[src/rtl/pc_unit.sv]
// Program counter with branch/jump/call/return sequencing and an optional
// return-address stack (RAS).
// Optional feature macro: PC_UNIT_RAS_EN. When it is defined, a circular
// return-address stack backs call/ret. When it is undefined, call_en acts
// as a plain jump, ret_en is ignored and the stack flags are tied off.
// Reset is synchronous and active-low.
module pc_unit #(
    parameter int ADDR_W    = 4,
    parameter int RESET_VEC = 0,
    parameter int INC       = 1,
    parameter int RAS_DEPTH = 4
) (
    input  logic              clk,
    input  logic              rst_n,
    input  logic              stall,
    input  logic              branch_en,
    input  logic [ADDR_W-1:0] branch_tgt,
    input  logic              jump_en,
    input  logic              call_en,
    input  logic [ADDR_W-1:0] jump_tgt,
    input  logic              ret_en,
    output logic [ADDR_W-1:0] pc,
    output logic [ADDR_W-1:0] pc_next,
    output logic              ras_full,
    output logic              ras_empty,
    output logic              ras_err
);

    localparam logic [ADDR_W-1:0] RST_PC = ADDR_W'(RESET_VEC);
    localparam logic [ADDR_W-1:0] STEP   = ADDR_W'(INC);

    // Sequential successor; wraps modulo 2^ADDR_W by construction.
    logic [ADDR_W-1:0] pc_inc;
    assign pc_inc = pc + STEP;

`ifdef PC_UNIT_RAS_EN

    localparam int PTR_W = (RAS_DEPTH > 1) ? $clog2(RAS_DEPTH) : 1;
    localparam int CNT_W = $clog2(RAS_DEPTH + 1);
    localparam logic [PTR_W-1:0] LAST     = PTR_W'(RAS_DEPTH - 1);
    localparam logic [CNT_W-1:0] FULL_CNT = CNT_W'(RAS_DEPTH);

    // Ring buffer: top points at the newest entry. When the ring is full the
    // slot after top holds the oldest entry, so an overflowing push simply
    // writes there and the ring stays full.
    logic [ADDR_W-1:0] stack [RAS_DEPTH];
    logic [PTR_W-1:0]  top;
    logic [PTR_W-1:0]  top_up;
    logic [PTR_W-1:0]  top_dn;
    logic [CNT_W-1:0]  cnt;
    logic [CNT_W-1:0]  cnt_nxt;
    logic              do_push;
    logic              do_pop;
    logic              overflow;
    logic              underflow;

    assign top_up = (top == LAST) ? '0 : top + PTR_W'(1);
    assign top_dn = (top == '0) ? LAST : top - PTR_W'(1);

    // Next-PC priority select and stack operation decode.
    always_comb begin
        pc_next   = pc_inc;
        do_push   = 1'b0;
        do_pop    = 1'b0;
        overflow  = 1'b0;
        underflow = 1'b0;
        if (stall) begin
            pc_next = pc;
        end else if (ret_en) begin
            if (cnt != '0) begin
                pc_next = stack[top];
                do_pop  = 1'b1;
            end else begin
                underflow = 1'b1;
            end
        end else if (call_en) begin
            pc_next  = jump_tgt;
            do_push  = 1'b1;
            overflow = (cnt == FULL_CNT);
        end else if (jump_en) begin
            pc_next = jump_tgt;
        end else if (branch_en) begin
            pc_next = branch_tgt;
        end
    end

    // Occupancy update; an overflowing push leaves the count saturated.
    always_comb begin
        cnt_nxt = cnt;
        if (do_pop) begin
            cnt_nxt = cnt - CNT_W'(1);
        end else if (do_push && !overflow) begin
            cnt_nxt = cnt + CNT_W'(1);
        end
    end

    // Stack storage needs no reset: entries are only visible through cnt.
    always_ff @(posedge clk) begin
        if (rst_n && do_push) begin
            stack[top_up] <= pc_inc;
        end
    end

    // PC, stack pointer, occupancy and registered flags.
    always_ff @(posedge clk) begin
        if (!rst_n) begin
            pc        <= RST_PC;
            top       <= LAST;
            cnt       <= '0;
            ras_empty <= 1'b1;
            ras_full  <= 1'b0;
            ras_err   <= 1'b0;
        end else begin
            pc  <= pc_next;
            cnt <= cnt_nxt;
            if (do_push) begin
                top <= top_up;
            end else if (do_pop) begin
                top <= top_dn;
            end
            ras_empty <= (cnt_nxt == '0);
            ras_full  <= (cnt_nxt == FULL_CNT);
            ras_err   <= overflow | underflow;
        end
    end

`else

    // Without a stack, ret_en has no effect on the datapath.
    logic unused_ret;
    assign unused_ret = ret_en;

    // Next-PC priority select; call degenerates to a jump.
    always_comb begin
        pc_next = pc_inc;
        if (stall) begin
            pc_next = pc;
        end else if (call_en || jump_en) begin
            pc_next = jump_tgt;
        end else if (branch_en) begin
            pc_next = branch_tgt;
        end
    end

    // PC register.
    always_ff @(posedge clk) begin
        if (!rst_n) begin
            pc <= RST_PC;
        end else begin
            pc <= pc_next;
        end
    end

    assign ras_full  = 1'b0;
    assign ras_empty = 1'b1;
    assign ras_err   = 1'b0;

`endif

endmodule

[config.mk]
export PLATFORM = ihp-sg13g2
export DESIGN_NAME = pc_unit
export DESIGN_NICKNAME = d
export VERILOG_FILES = /design/src/rtl/pc_unit.sv
export SDC_FILE = /design/constraint.sdc
export NUM_CORES = 1
export LEC_CHECK = 0
export BUFFER_PORTS_ARGS = -buffer_cell sg13g2_buf_4
export CORE_AREA = 25 25 88 91
export CTS_BUF_LIST = sg13g2_buf_8 sg13g2_buf_16
export DETAILED_ROUTE_END_ITERATION = 10
export DIE_AREA = 0 0 113 116
export HOLD_SLACK_MARGIN = 0.12
export PLACE_DENSITY = 0.35
export SYNTH_ARGS = -nofsm -noshare
export SYNTH_HDL_FRONTEND = slang
export SYNTH_SLANG_ARGS = --single-unit
[constraint.sdc]
create_clock -name clk -period 2.3 [get_ports clk]
set_clock_uncertainty 0.05 [all_clocks]
set_input_delay 0.23 -clock clk [delete_from_list [all_inputs] [get_ports clk]]
set_output_delay 0.23 -clock clk [all_outputs]
set_load 0.02 [all_outputs]
# [After elaboration in Yosys (flattened, before gate mapping)]
# Index checks and enable logic that the tools add are counted.
[totals] register_bits=4 input_bits=15
[op_classes] n_addsub=1 n_mux=3 reduce_logical=1
[ops] operator="$mux W4" count=3
[ops] operator="$add A4 B1 Y4 const B" count=1
[ops] operator="$logic_or A1 B1 Y1" count=1

# [Depth between registers and ports, before layout]
# Gate-level depths: netlist of the first run.
[logic_depth] depth_word=4 depth_mapped=5

# [Worst setup path before layout of the first run]
# OpenSTA, ideal clock, no wires.
[synth_path] path_kind="register to output" start="register pc[0]" end="output pc_next[3]" path_buffers=0 t_arrival_ns=0.838 t_required_ns=2.020 stages_incl_launch_ff=5 path_slack_ns=1.182 cell_sequence="dfrbpq_1 > and3_1 > mux2_1 > a221oi_1 > a21oi_1"
[synth_between] elab_chain_len=4
[synth_lines] element="start: declaration" line="22" source="output logic [ADDR_W-1:0] pc,"
[synth_lines] element="start signal: assignment" line="150" source="pc <= pc_next;"
[synth_lines] element="$add A4 B1 Y4" line="34" source="assign pc_inc = pc + STEP;"
[synth_lines] element="$mux W4" line="140" source="end else if (branch_en) begin"
[synth_lines] element="$mux W4" line="138" source="end else if (call_en || jump_en) begin"
[synth_lines] element="$mux W4" line="136" source="if (stall) begin"
[synth_lines] element="end: declaration" line="23" source="output logic [ADDR_W-1:0] pc_next,"
# Every way passes these cells.

# [Worst setup path in the final report of the first run]
# Same ends and word-level chain as after synthesis.

==> implementation parameters, run 1 <==
Parameter                              Value

Critical path
  Cell chain of the critical path ... and3_1 -> mux2_1 -> a221oi_1 -> a21oi_1 -> buf_4
  Crit. End Element ... output port
  R2r setup slk ... 1.32 ns
  Critical path startpoint category ... flop
  Largest fanout on the critical path ... 6
  Critical path required time ... 2.02 ns
  Startpoint of the lowest-slack register-to-register path ... pc[0]$_SDFF_PN0_
  CP Class ... flop to output port
  Reg2Reg Depth ... 4
  Capture point of the worst reg-to-reg path ... pc[3]$_SDFF_PN0_
  Slowest cell delay on critical path ... 0.24 ns
  Slowest cell on crit path ... sg13g2_dfrbpq_1
  Arr. time, crit path ... 1.01 ns

Cells and area
  Storage cell area ... 196.0 µm²
  Fill cell instance count of the final layout ... 305
  Post-route cell area ... 0.001014 mm²
  Combined area of the multi-input logic cells ... 350.2 µm²
  Registers with the most flip-flops ... pc (4)
  Fraction of final layout cells sized beyond drive strength 1 ... 0.3000
  Number of flip-flops under the largest register name ... 4
  Area delta synth->final ... 56.58%
  Top reg by flops ... pc
  Number of antenna cells inserted ... 0
  Net total in the final layout ... 97

Floorplan
  DIE HEIGHT ... 116 µm
  Die width ... 113 µm
  Die outline area ... 0.01311 mm²
  IO Pins ... 26
  Effective utilization at floorplan ... 0.1615
  Core region area ... 0.004010 mm²
  Row count ... 17
  Inserted tap cell count ... 0

STA
  Final hold viol count ... 0
  Min Clock Period, post-route ... 1.294 ns
  Final Slew Violations ... 0
  Max-fanout violation count ... 0
  Post-Route Setup TNS ... 0 ns
  Fmax ... 772.6 MHz
  Remaining max-slew budget at the tightest pin ... 0.9316
  RSZ-0062 raised after global routing ... false
  Setup violation total in the final timing report ... 0
  Slew at the pin closest to its max-slew limit ... 0.1715 ns
  Ratio of final minimum period to clock period ... 0.5628

Yosys
  Portion of synthesized cell area occupied by the leading cell type ... 0.3025
  Post-synthesis cell type with the largest combined area ... sg13g2_dfrbpq_1
  Most numerous cell in the Yosys netlist ... sg13g2_a21oi_1
  Yosys reg bits ... 4
  Cell count after synthesis ... 54
  Cells taking the most area after synthesis ... sg13g2_dfrbpq_1, sg13g2_a21oi_1, sg13g2_o21ai_1
  Dominant synthesized flop cell ... sg13g2_dfrbpq_1
  Yosys Warn Count ... 1
  Post-Syn Area ... 647.7 µm²
  Synth unique cells ... 20
  Syn Area/Cell ... 12.00 µm²
  Most numerous cell types in the synthesized netlist ... sg13g2_a21oi_1, sg13g2_o21ai_1, sg13g2_nand2_1, sg13g2_inv_1
  Sequential element share of the synthesized area ... 0.3025

Clock network
  CTS Buf Count ... 3
  Hold-fix buffers at CTS ... 0
  Clock tree sinks ... 4
  Clock-pin slew reported for the worst setup and hold paths after clock tree synthesis ... 0.02 ns
  Clk buf depth ... 2
  Count of buffers added by post-CTS timing repair for setup ... 0
  CTS tree ... done
  Post_cts resized ... 0
  Cell at the root of the clock tree ... sg13g2_buf_8
  H-tree level count ... 1
  Later-pin clock latency in the skew report ... 0.12 ns

Route
  Post-detailed-routing wire length ... 1867 µm
  Wire per inst ... 23.34 µm
  Starting DRT DRC Count ... 23
  Iteration count of the initial detailed-routing pass ... 4
  DRC ... 0
  Via count of the routed design ... 378
  Avg Vias per Cell ... 4.725
  Antenna Nets Post-Route ... 0

Global routing
  Largest net degree at the start of global routing ... 9
  Initial antenna violation count ... 0
  First-pass GRT wire length ... 2714 µm
  Total overflow reported by the global router ... 0
  Number of global-route vias before repair ... 451
  Gr usage total ... 0.02043

Placement
  Buffers added on ports ... 21
  Last weighted congestion value of the routability-driven placer ... 0.4869
  DPL Wire Length ... 1673 µm
  Post-detailed-placement cell area ... 943.5 µm²

Power and ir drop
  Cell area power density ... 276.5 mW/mm²
  Leak ... 189.1 nW
  Worst supply voltage drop on vdd ... 2.293 mV

Worst hold path
  Hold Path Depth ... 3
  End of the worst hold path ... pc[3]$_SDFF_PN0_
  Origin of the worst min-delay path ... rst_n
  Hold Crit Class ... input port to flop

Status
  Run status ... finished, final reports clean

Run
  Max Cap Viol ... 0
cell usage in the layout, fill, tap and decap left out:
master,n
sg13g2_buf_8,3
sg13g2_buf_1,2
sg13g2_a221oi_1,1
sg13g2_nor3_1,2
sg13g2_mux2_1,1
sg13g2_tiehi,5
sg13g2_buf_4,21
sg13g2_and2_1,1
sg13g2_inv_1,5
sg13g2_o21ai_1,7
sg13g2_a21oi_1,8
sg13g2_a21o_1,1
sg13g2_nand2_1,6
sg13g2_nor2b_1,1
sg13g2_nand2b_1,4
sg13g2_dfrbpq_1,4
sg13g2_or2_1,2
sg13g2_nor2_1,3
sg13g2_tielo,2
sg13g2_and3_1,1
final cells by class:
| type | count | share of cell area |
|---|---|---|
| Multi-Input combinational cell | 38 | 0.3453 |
| Timing Repair Buffer | 23 | 0.3148 |
| Sequential cell | 4 | 0.1932 |
| Clock buffer | 3 | 0.06977 |
| Tie cell | 7 | 0.05009 |
| Inverter | 5 | 0.02683 |
how the worst max path moves through the flow:
stage	from	end	slack, ns	cells past startpoint
after detailed placement	branch_en	pc_next[3]	0.99	7
final	pc[0]$_SDFF_PN0_	pc_next[3]	1.01	5
after global routing	pc[0]$_SDFF_PN0_	pc_next[3]	0.91	5
after floorplan	pc[0]$_SDFF_PN0_	pc_next[3]	1.18	4
after CTS	pc[0]$_SDFF_PN0_	pc_next[3]	0.97	5
after global placement	branch_en	pc_next[3]	1.0	7
where the power goes:
group | switching (mW) | internal (mW)
sequential | 0.00364 | 0.100
combinational | 0.0267 | 0.0297
clock | 0.0249 | 0.0953
stage by stage:
stage                     hold slack (ns)  cells  total power [mW]  worst slack (ns)    util
after floorplan                    0.2671     59            0.1327             1.182       -
after global placement             0.3049     77            0.1617            0.9985  0.2353
after detailed placement           0.2996     77            0.1617            0.9943  0.2353
after CTS                          0.2272     80            0.2828            0.9719  0.2529
after global routing               0.2321     80            0.2904            0.9075  0.2529
final                              0.2261     80            0.2805             1.006  0.2529
per-layer routing:
| layer | wire [µm] | vias up | track usage |
|---|---|---|---|
| Metal1 | - | 224 | - |
| Metal4 | 44 | 0 | 0 |
| Metal2 | 1006 | 152 | 0.04958 |
| Metal5 | 0 | - | 0 |
| Metal3 | 817 | 2 | 0.03359 |
logic make-up after synthesis:
group	after synthesis	synth area share
flip-flops	4	0.3025
AO/OA/AOI/OAI	17	0.2521
other	2	0.02241
multiplexers	1	0.02801
AND/OR/NAND/NOR	20	0.2605
buffers and inverters	10	0.1345
critical path, delay by kind of cell (launching register included):
kind | cells | cell delay, ns
AO/OA/AOI/OAI | 2 | 0.24
flip-flops | 1 | 0.24
multiplexers | 1 | 0.16
AND/OR/NAND/NOR | 1 | 0.16
buffers and inverters | 1 | 0.10
Note: power is estimated with default switching activity, not from simulation.
==> run 2: changes to the inputs <==
--- a/config.mk
+++ b/config.mk
@@ -11,7 +11,7 @@
 export DETAILED_ROUTE_END_ITERATION = 10
 export DIE_AREA = 0 0 113 116
 export HOLD_SLACK_MARGIN = 0.12
-export PLACE_DENSITY = 0.35
+export PLACE_DENSITY = 0.37
 export SYNTH_ARGS = -nofsm -noshare
 export SYNTH_HDL_FRONTEND = slang
 export SYNTH_SLANG_ARGS = --single-unit
==> constraint.sdc (replaced) <==
create_clock -name clk -period 1.18 [get_ports clk]
set_clock_uncertainty 0.05 [all_clocks]
set_input_delay 0.118 -clock clk [delete_from_list [all_inputs] [get_ports clk]]
set_output_delay 0.118 -clock clk [all_outputs]
set_load 0.02 [all_outputs]
==> implementation parameters, run 2 (same netlist as run 1, synthesis figures left out) <==
Parameter                              Value

Global routing
  Initial antenna violation count ... 0
  Metal3 usage in global routing ... 0.03583
  Gr usage total ... 0.02121
  Number of global-route vias before repair ... 451
  Total overflow reported by the global router ... 0
  First-pass GRT wire length ... 2901 µm
  Grt peak-use layer ... Metal2
  Largest net degree at the start of global routing ... 8
  Metal2 Usage GRT ... 0.05028
  Grt Metal4 use ... 0

Critical path
  Largest fanout on the critical path ... 4
  Termination of the worst setup path ... pc_next[3]
  R2r setup slk ... 0.20 ns
  Reg2Reg Depth ... 5
  Arr. time, crit path ... 0.95 ns
  Capture point of the worst reg-to-reg path ... pc[3]$_SDFF_PN0_
  Startpoint of the lowest-slack register-to-register path ... pc[1]$_SDFF_PN0_
  Start point of the critical path ... pc[1]$_SDFF_PN0_
  CP Class ... flop to output port
  Critical path startpoint category ... flop
  Crit. End Element ... output port
  Critical path required time ... 1.01 ns

Route
  Via count of the routed design ... 395
  Wire per inst ... 21.95 µm
  Iteration count of the initial detailed-routing pass ... 3
  Post-detailed-routing wire length ... 1888 µm
  DRC ... 0
  Starting DRT DRC Count ... 7
  Antenna Nets Post-Route ... 0
  Avg Vias per Cell ... 4.593

Power and ir drop
  Cell area power density ... 516.6 mW/mm²
  Total power ... 0.5531 mW
  Leak ... 185.9 nW
  Worst supply voltage drop on vdd ... 3.924 mV

Clock network
  Clock tree sinks ... 4
  Later-pin clock latency in the skew report ... 0.12 ns
  Cell at the root of the clock tree ... sg13g2_buf_8
  Clk buf depth ... 2
  CTS tree ... done
  H-tree level count ... 1
  CTS Buf Count ... 3
  Clock-pin slew reported for the worst setup and hold paths after clock tree synthesis ... 0.02 ns

STA
  Ratio of final minimum period to clock period ... 0.9494
  Final Slew Violations ... 0
  Slew at the pin closest to its max-slew limit ... 0.1653 ns
  Post-Route Setup TNS ... 0 ns
  Remaining max-slew budget at the tightest pin ... 0.9341
  Min Clock Period, post-route ... 1.120 ns
  Setup slack after layout ... 0.05970 ns
  Max-fanout violation count ... 0
  Setup violation total in the final timing report ... 0
  Final hold viol count ... 0
  Fmax ... 892.6 MHz

Placement
  Buffers added on ports ... 21
  Setup slack at placement ... 0.1206 ns
  DPL Wire Length ... 1690 µm
  Last weighted congestion value of the routability-driven placer ... 0.4921

Cells and area
  Combined area of the multi-input logic cells ... 350.2 µm²
  Number of flip-flops under the largest register name ... 4
  Highest-count cells in the layout ignoring fill and taps ... sg13g2_buf_4, sg13g2_a21oi_1, sg13g2_o21ai_1, sg13g2_buf_1, sg13g2_nand2_1
  Number of antenna cells inserted ... 0
  Top reg by flops ... pc
  Fill cell instance count of the final layout ... 308
  Fraction of final layout cells sized beyond drive strength 1 ... 0.3023
  Net total in the final layout ... 103
  Area delta synth->final ... 65.27%
  Most common cell after layout, fill and taps aside ... sg13g2_buf_4
  Storage cell area ... 199.6 µm²
  Registers with the most flip-flops ... pc (4)

Floorplan
  Die width ... 113 µm
  Die outline area ... 0.01311 mm²
  Core region area ... 0.004010 mm²
  Inserted tap cell count ... 0
  IO Pins ... 26
  DIE HEIGHT ... 116 µm
  Effective utilization at floorplan ... 0.1615
  Row count ... 17

Worst hold path
  Origin of the worst min-delay path ... stall
  Hold Path Depth ... 4
  Hold Crit Class ... input port to flop

Status
  Run status ... finished, final reports clean

Run
  Max Cap Viol ... 0
## run 2: cell count changes in the layout (fill, tap and decap cells not counted), sizes merged
cell | before | now
buf | 26 | 31
dlygate4sd3 | 0 | 1
## run 2: cell type report
type / count / area share
Clock buffer: 3 / 0.06610
Inverter: 5 / 0.02542
Sequential cell: 4 / 0.1864
Multi-Input combinational cell: 38 / 0.3271
Timing Repair Buffer: 29 / 0.3475
Tie cell: 7 / 0.04746
## run 2: worst max-delay path: stages (launching register included)
cell and delay, ns:
sg13g2_dfrbpq_2 0.19, sg13g2_and3_1 0.15, sg13g2_mux2_1 0.17, sg13g2_a221oi_1 0.17
sg13g2_a21oi_1 0.07, sg13g2_buf_4 0.10
## run 2: how the worst min path moves through the flow
stage	endpoint	slack (ns)
4_1_cts	pc[1]$_SDFF_PN0_	0.23
6_report	pc[1]$_SDFF_PN0_	0.22
2_1_floorplan	pc[2]$_SDFF_PN0_	0.16
3_3_place_gp	pc[2]$_SDFF_PN0_	0.24
5_1_grt	pc[2]$_SDFF_PN0_	0.26
3_5_place_dp	pc[2]$_SDFF_PN0_	0.24
## run 2: repair_timing
item / in CTS / in global routing
pin swaps: 1 / 2
hold buffers: 1 / 0
gates cloned: 0 / 0
gates resized for setup: 1 / 1
endpoints found under the hold margin: 1 / 0
endpoints found under the setup margin: 1 / 1
setup buffers: 1 / 3
## run 2: per-stage QoR
step	util	std cells	hold slack, ns	instance area [µm²]
6_report	0.2670	86	0.2205	1071
5_1_grt	0.2670	86	0.2622	1071
4_1_cts	0.2611	83	0.2316	1047
3_5_place_dp	0.2371	78	0.2366	950.7
3_3_place_gp	0.2371	78	0.2401	950.7
2_1_floorplan	-	59	0.1551	684.0
## run 2: report_power, final
group          internal, mW  switching, mW
Sequential            0.196        0.00475
Clock                 0.186         0.0472
Combinational        0.0631         0.0557
Total                 0.445          0.108
## run 2: metal layers
layer,routed length [µm],vias to the layer above
Metal5,0,-
Metal3,854,0
Metal1,-,235
Metal4,0,0
Metal2,1034,160
==> run 3: changes to the inputs <==
--- a/config.mk
+++ b/config.mk
@@ -11,7 +11,7 @@
 export DETAILED_ROUTE_END_ITERATION = 10
 export DIE_AREA = 0 0 113 116
 export HOLD_SLACK_MARGIN = 0.12
-export PLACE_DENSITY = 0.37
+export PLACE_DENSITY = 0.35
 export SYNTH_ARGS = -nofsm -noshare
 export SYNTH_HDL_FRONTEND = slang
 export SYNTH_SLANG_ARGS = --single-unit
==> constraint.sdc (replaced) <==
create_clock -name clk -period 1.2 [get_ports clk]
set_clock_uncertainty 0.05 [all_clocks]
set_input_delay 0.12 -clock clk [delete_from_list [all_inputs] [get_ports clk]]
set_output_delay 0.12 -clock clk [all_outputs]
set_load 0.02 [all_outputs]
==> implementation parameters, run 3 (same netlist as run 1, synthesis figures left out) <==
Parameter                              Value

Power and ir drop
  Sequential fraction of design power ... 0.365
  Switching power total ... 0.1044 mW
  Internal ... 0.4340 mW
  Switching share of total power ... 0.1939
  Clock network fraction of total power ... 0.425
  Combinational group share of total power ... 0.210
  Leak ... 189.2 nW
  Worst supply voltage drop on vdd ... 3.790 mV
  Cell area power density ... 515.4 mW/mm²

Route
  Total Metal4 wirelength after detailed routing ... 5 µm
  Highest signal layer in the routed design ... Metal4
  Wire per inst ... 22.19 µm
  Avg Vias per Cell ... 4.595
  Amount of wire on Metal3 after detailed routing ... 823 µm
  Post-detailed-routing wire length ... 1864 µm
  DRC ... 0
  Starting DRT DRC Count ... 13
  Antenna Nets Post-Route ... 0
  Iteration count of the initial detailed-routing pass ... 3
  WL Metal2 ... 1034 µm
  Via count of the routed design ... 386

Floorplan
  Die outline area ... 0.01311 mm²
  Inserted tap cell count ... 0
  DIE HEIGHT ... 116 µm
  IO Pins ... 26
  Core region area ... 0.004010 mm²
  Die width ... 113 µm
  Row count ... 17
  Effective utilization at floorplan ... 0.1615

Clock network
  Later-pin clock latency in the skew report ... 0.12 ns
  H-tree level count ... 1
  Clock tree sinks ... 4
  Cell at the root of the clock tree ... sg13g2_buf_8
  Clock-pin slew reported for the worst setup and hold paths after clock tree synthesis ... 0.02 ns
  CTS Buf Count ... 3
  CTS tree ... done
  Hold-fix buffers at CTS ... 0
  Clk buf depth ... 2

Critical path
  Arr. time, crit path ... 0.95 ns
  Slowest cell on crit path ... sg13g2_dfrbpq_2
  Crit. End Element ... output port
  R2r setup slk ... 0.23 ns
  Startpoint of the lowest-slack register-to-register path ... pc[2]$_SDFF_PN0_
  Critical path startpoint category ... flop
  Capture point of the worst reg-to-reg path ... pc[3]$_SDFF_PN0_
  Termination of the worst setup path ... pc_next[3]
  Reg2Reg Depth ... 5
  Start point of the critical path ... pc[2]$_SDFF_PN0_
  Slowest cell delay on critical path ... 0.19 ns
  Largest fanout on the critical path ... 4
  Cell chain of the critical path ... and3_1 -> mux2_1 -> a221oi_1 -> a21oi_1 -> buf_4
  CP Class ... flop to output port
  Critical path required time ... 1.03 ns

Cells and area
  Number of flip-flops under the largest register name ... 4
  Post-route cell area ... 0.001045 mm²
  Number of antenna cells inserted ... 0
  Most common cell after layout, fill and taps aside ... sg13g2_buf_4
  Registers with the most flip-flops ... pc (4)
  Net total in the final layout ... 101
  Fraction of final layout cells sized beyond drive strength 1 ... 0.2976
  Highest-count cells in the layout ignoring fill and taps ... sg13g2_buf_4, sg13g2_a21oi_1, sg13g2_o21ai_1
  Area delta synth->final ... 61.34%
  Top reg by flops ... pc

Global routing
  First-pass GRT wire length ... 2772 µm
  Gr usage total ... 0.02027
  Initial antenna violation count ... 0
  Largest net degree at the start of global routing ... 8
  Number of global-route vias before repair ... 420
  Total overflow reported by the global router ... 0

STA
  RSZ-0062 raised after global routing ... false
  Remaining max-slew budget at the tightest pin ... 0.9349
  Setup violation total in the final timing report ... 0
  Final Slew Violations ... 0
  Min Clock Period, post-route ... 1.117 ns
  Final hold viol count ... 0
  Fmax ... 895.6 MHz
  Post-Route Setup TNS ... 0 ns
  Slew at the pin closest to its max-slew limit ... 0.1632 ns
  Ratio of final minimum period to clock period ... 0.9305
  WHS ... 0.1187 ns
  Max-fanout violation count ... 0

Status
  Run status ... finished, final reports clean

Placement
  Last weighted congestion value of the routability-driven placer ... 0.4863
  Post-detailed-placement cell area ... 958.0 µm²
  Buffers added on ports ... 21
  DPL Wire Length ... 1702 µm

Run
  Max Cap Viol ... 0

Worst hold path
  Hold Crit Class ... input port to flop
run 3: cell count changes in the layout (fill, tap and decap cells not counted), sizes merged:
| cell | delta |
|---|---|
| buf | -1 |
| dlygate4sd3 | -1 |
run 3: metrics by stage:
step	cells	utilization	power (mW)	setup WS, ns
finish	84	0.2606	0.5386	0.08345
floorplan	59	-	0.2543	0.1920
global route	84	0.2606	0.5634	0.001654
detailed placement	79	0.2389	0.3115	0.1608
CTS	82	0.2566	0.5426	0.02971
global placement	79	0.2389	0.3120	0.1698
run 3: timing repair:
item / in CTS / in global routing
setup buffers: 0 / 2
gates resized for setup: 0 / 1
endpoints found under the setup margin: 0 / 1
run 3: power groups by stage:
stage	Combinational (mW)	Clock, mW	Sequential, mW
2_1_floorplan	0.0514	0	0.203
6_report	0.113	0.229	0.197
4_1_cts	0.115	0.232	0.196
5_1_grt	0.127	0.239	0.197
3_3_place_gp	0.115	0	0.197
3_5_place_dp	0.114	0	0.197
run 3: final cells by class:
class | count | area [µm²]
Fill cell | 296 | 2965
Multi-Input combinational cell | 38 | 350.2
Timing Repair Buffer | 27 | 348.4
Sequential cell | 4 | 197.8
Clock buffer | 3 | 70.76
Tie cell | 7 | 50.80
Inverter | 5 | 27.22
run 3: worst max-delay path, delay by kind of cell, from the launching register on:
family,cells,cell delay (ns)
multiplexers,1,0.16
buffers and inverters,1,0.10
AO/OA/AOI/OAI,2,0.25
flip-flops,1,0.19
AND/OR/NAND/NOR,1,0.13
run 3: worst min path at each step:
stage	start	end	slack, ns	depth (start not counted)
2_1_floorplan	rst_n	pc[2]$_SDFF_PN0_	0.16	2
3_3_place_gp	rst_n	pc[2]$_SDFF_PN0_	0.24	3
3_5_place_dp	rst_n	pc[3]$_SDFF_PN0_	0.24	3
4_1_cts	rst_n	pc[3]$_SDFF_PN0_	0.12	3
5_1_grt	rst_n	pc[3]$_SDFF_PN0_	0.13	3
6_report	rst_n	pc[3]$_SDFF_PN0_	0.12	3
run 3: routing by layer:
metal / vias up / GRT usage
Metal3: 2 / 0.03331
Metal5: - / 0
Metal1: 231 / -
Metal2: 153 / 0.04923
Metal4: 0 / 0
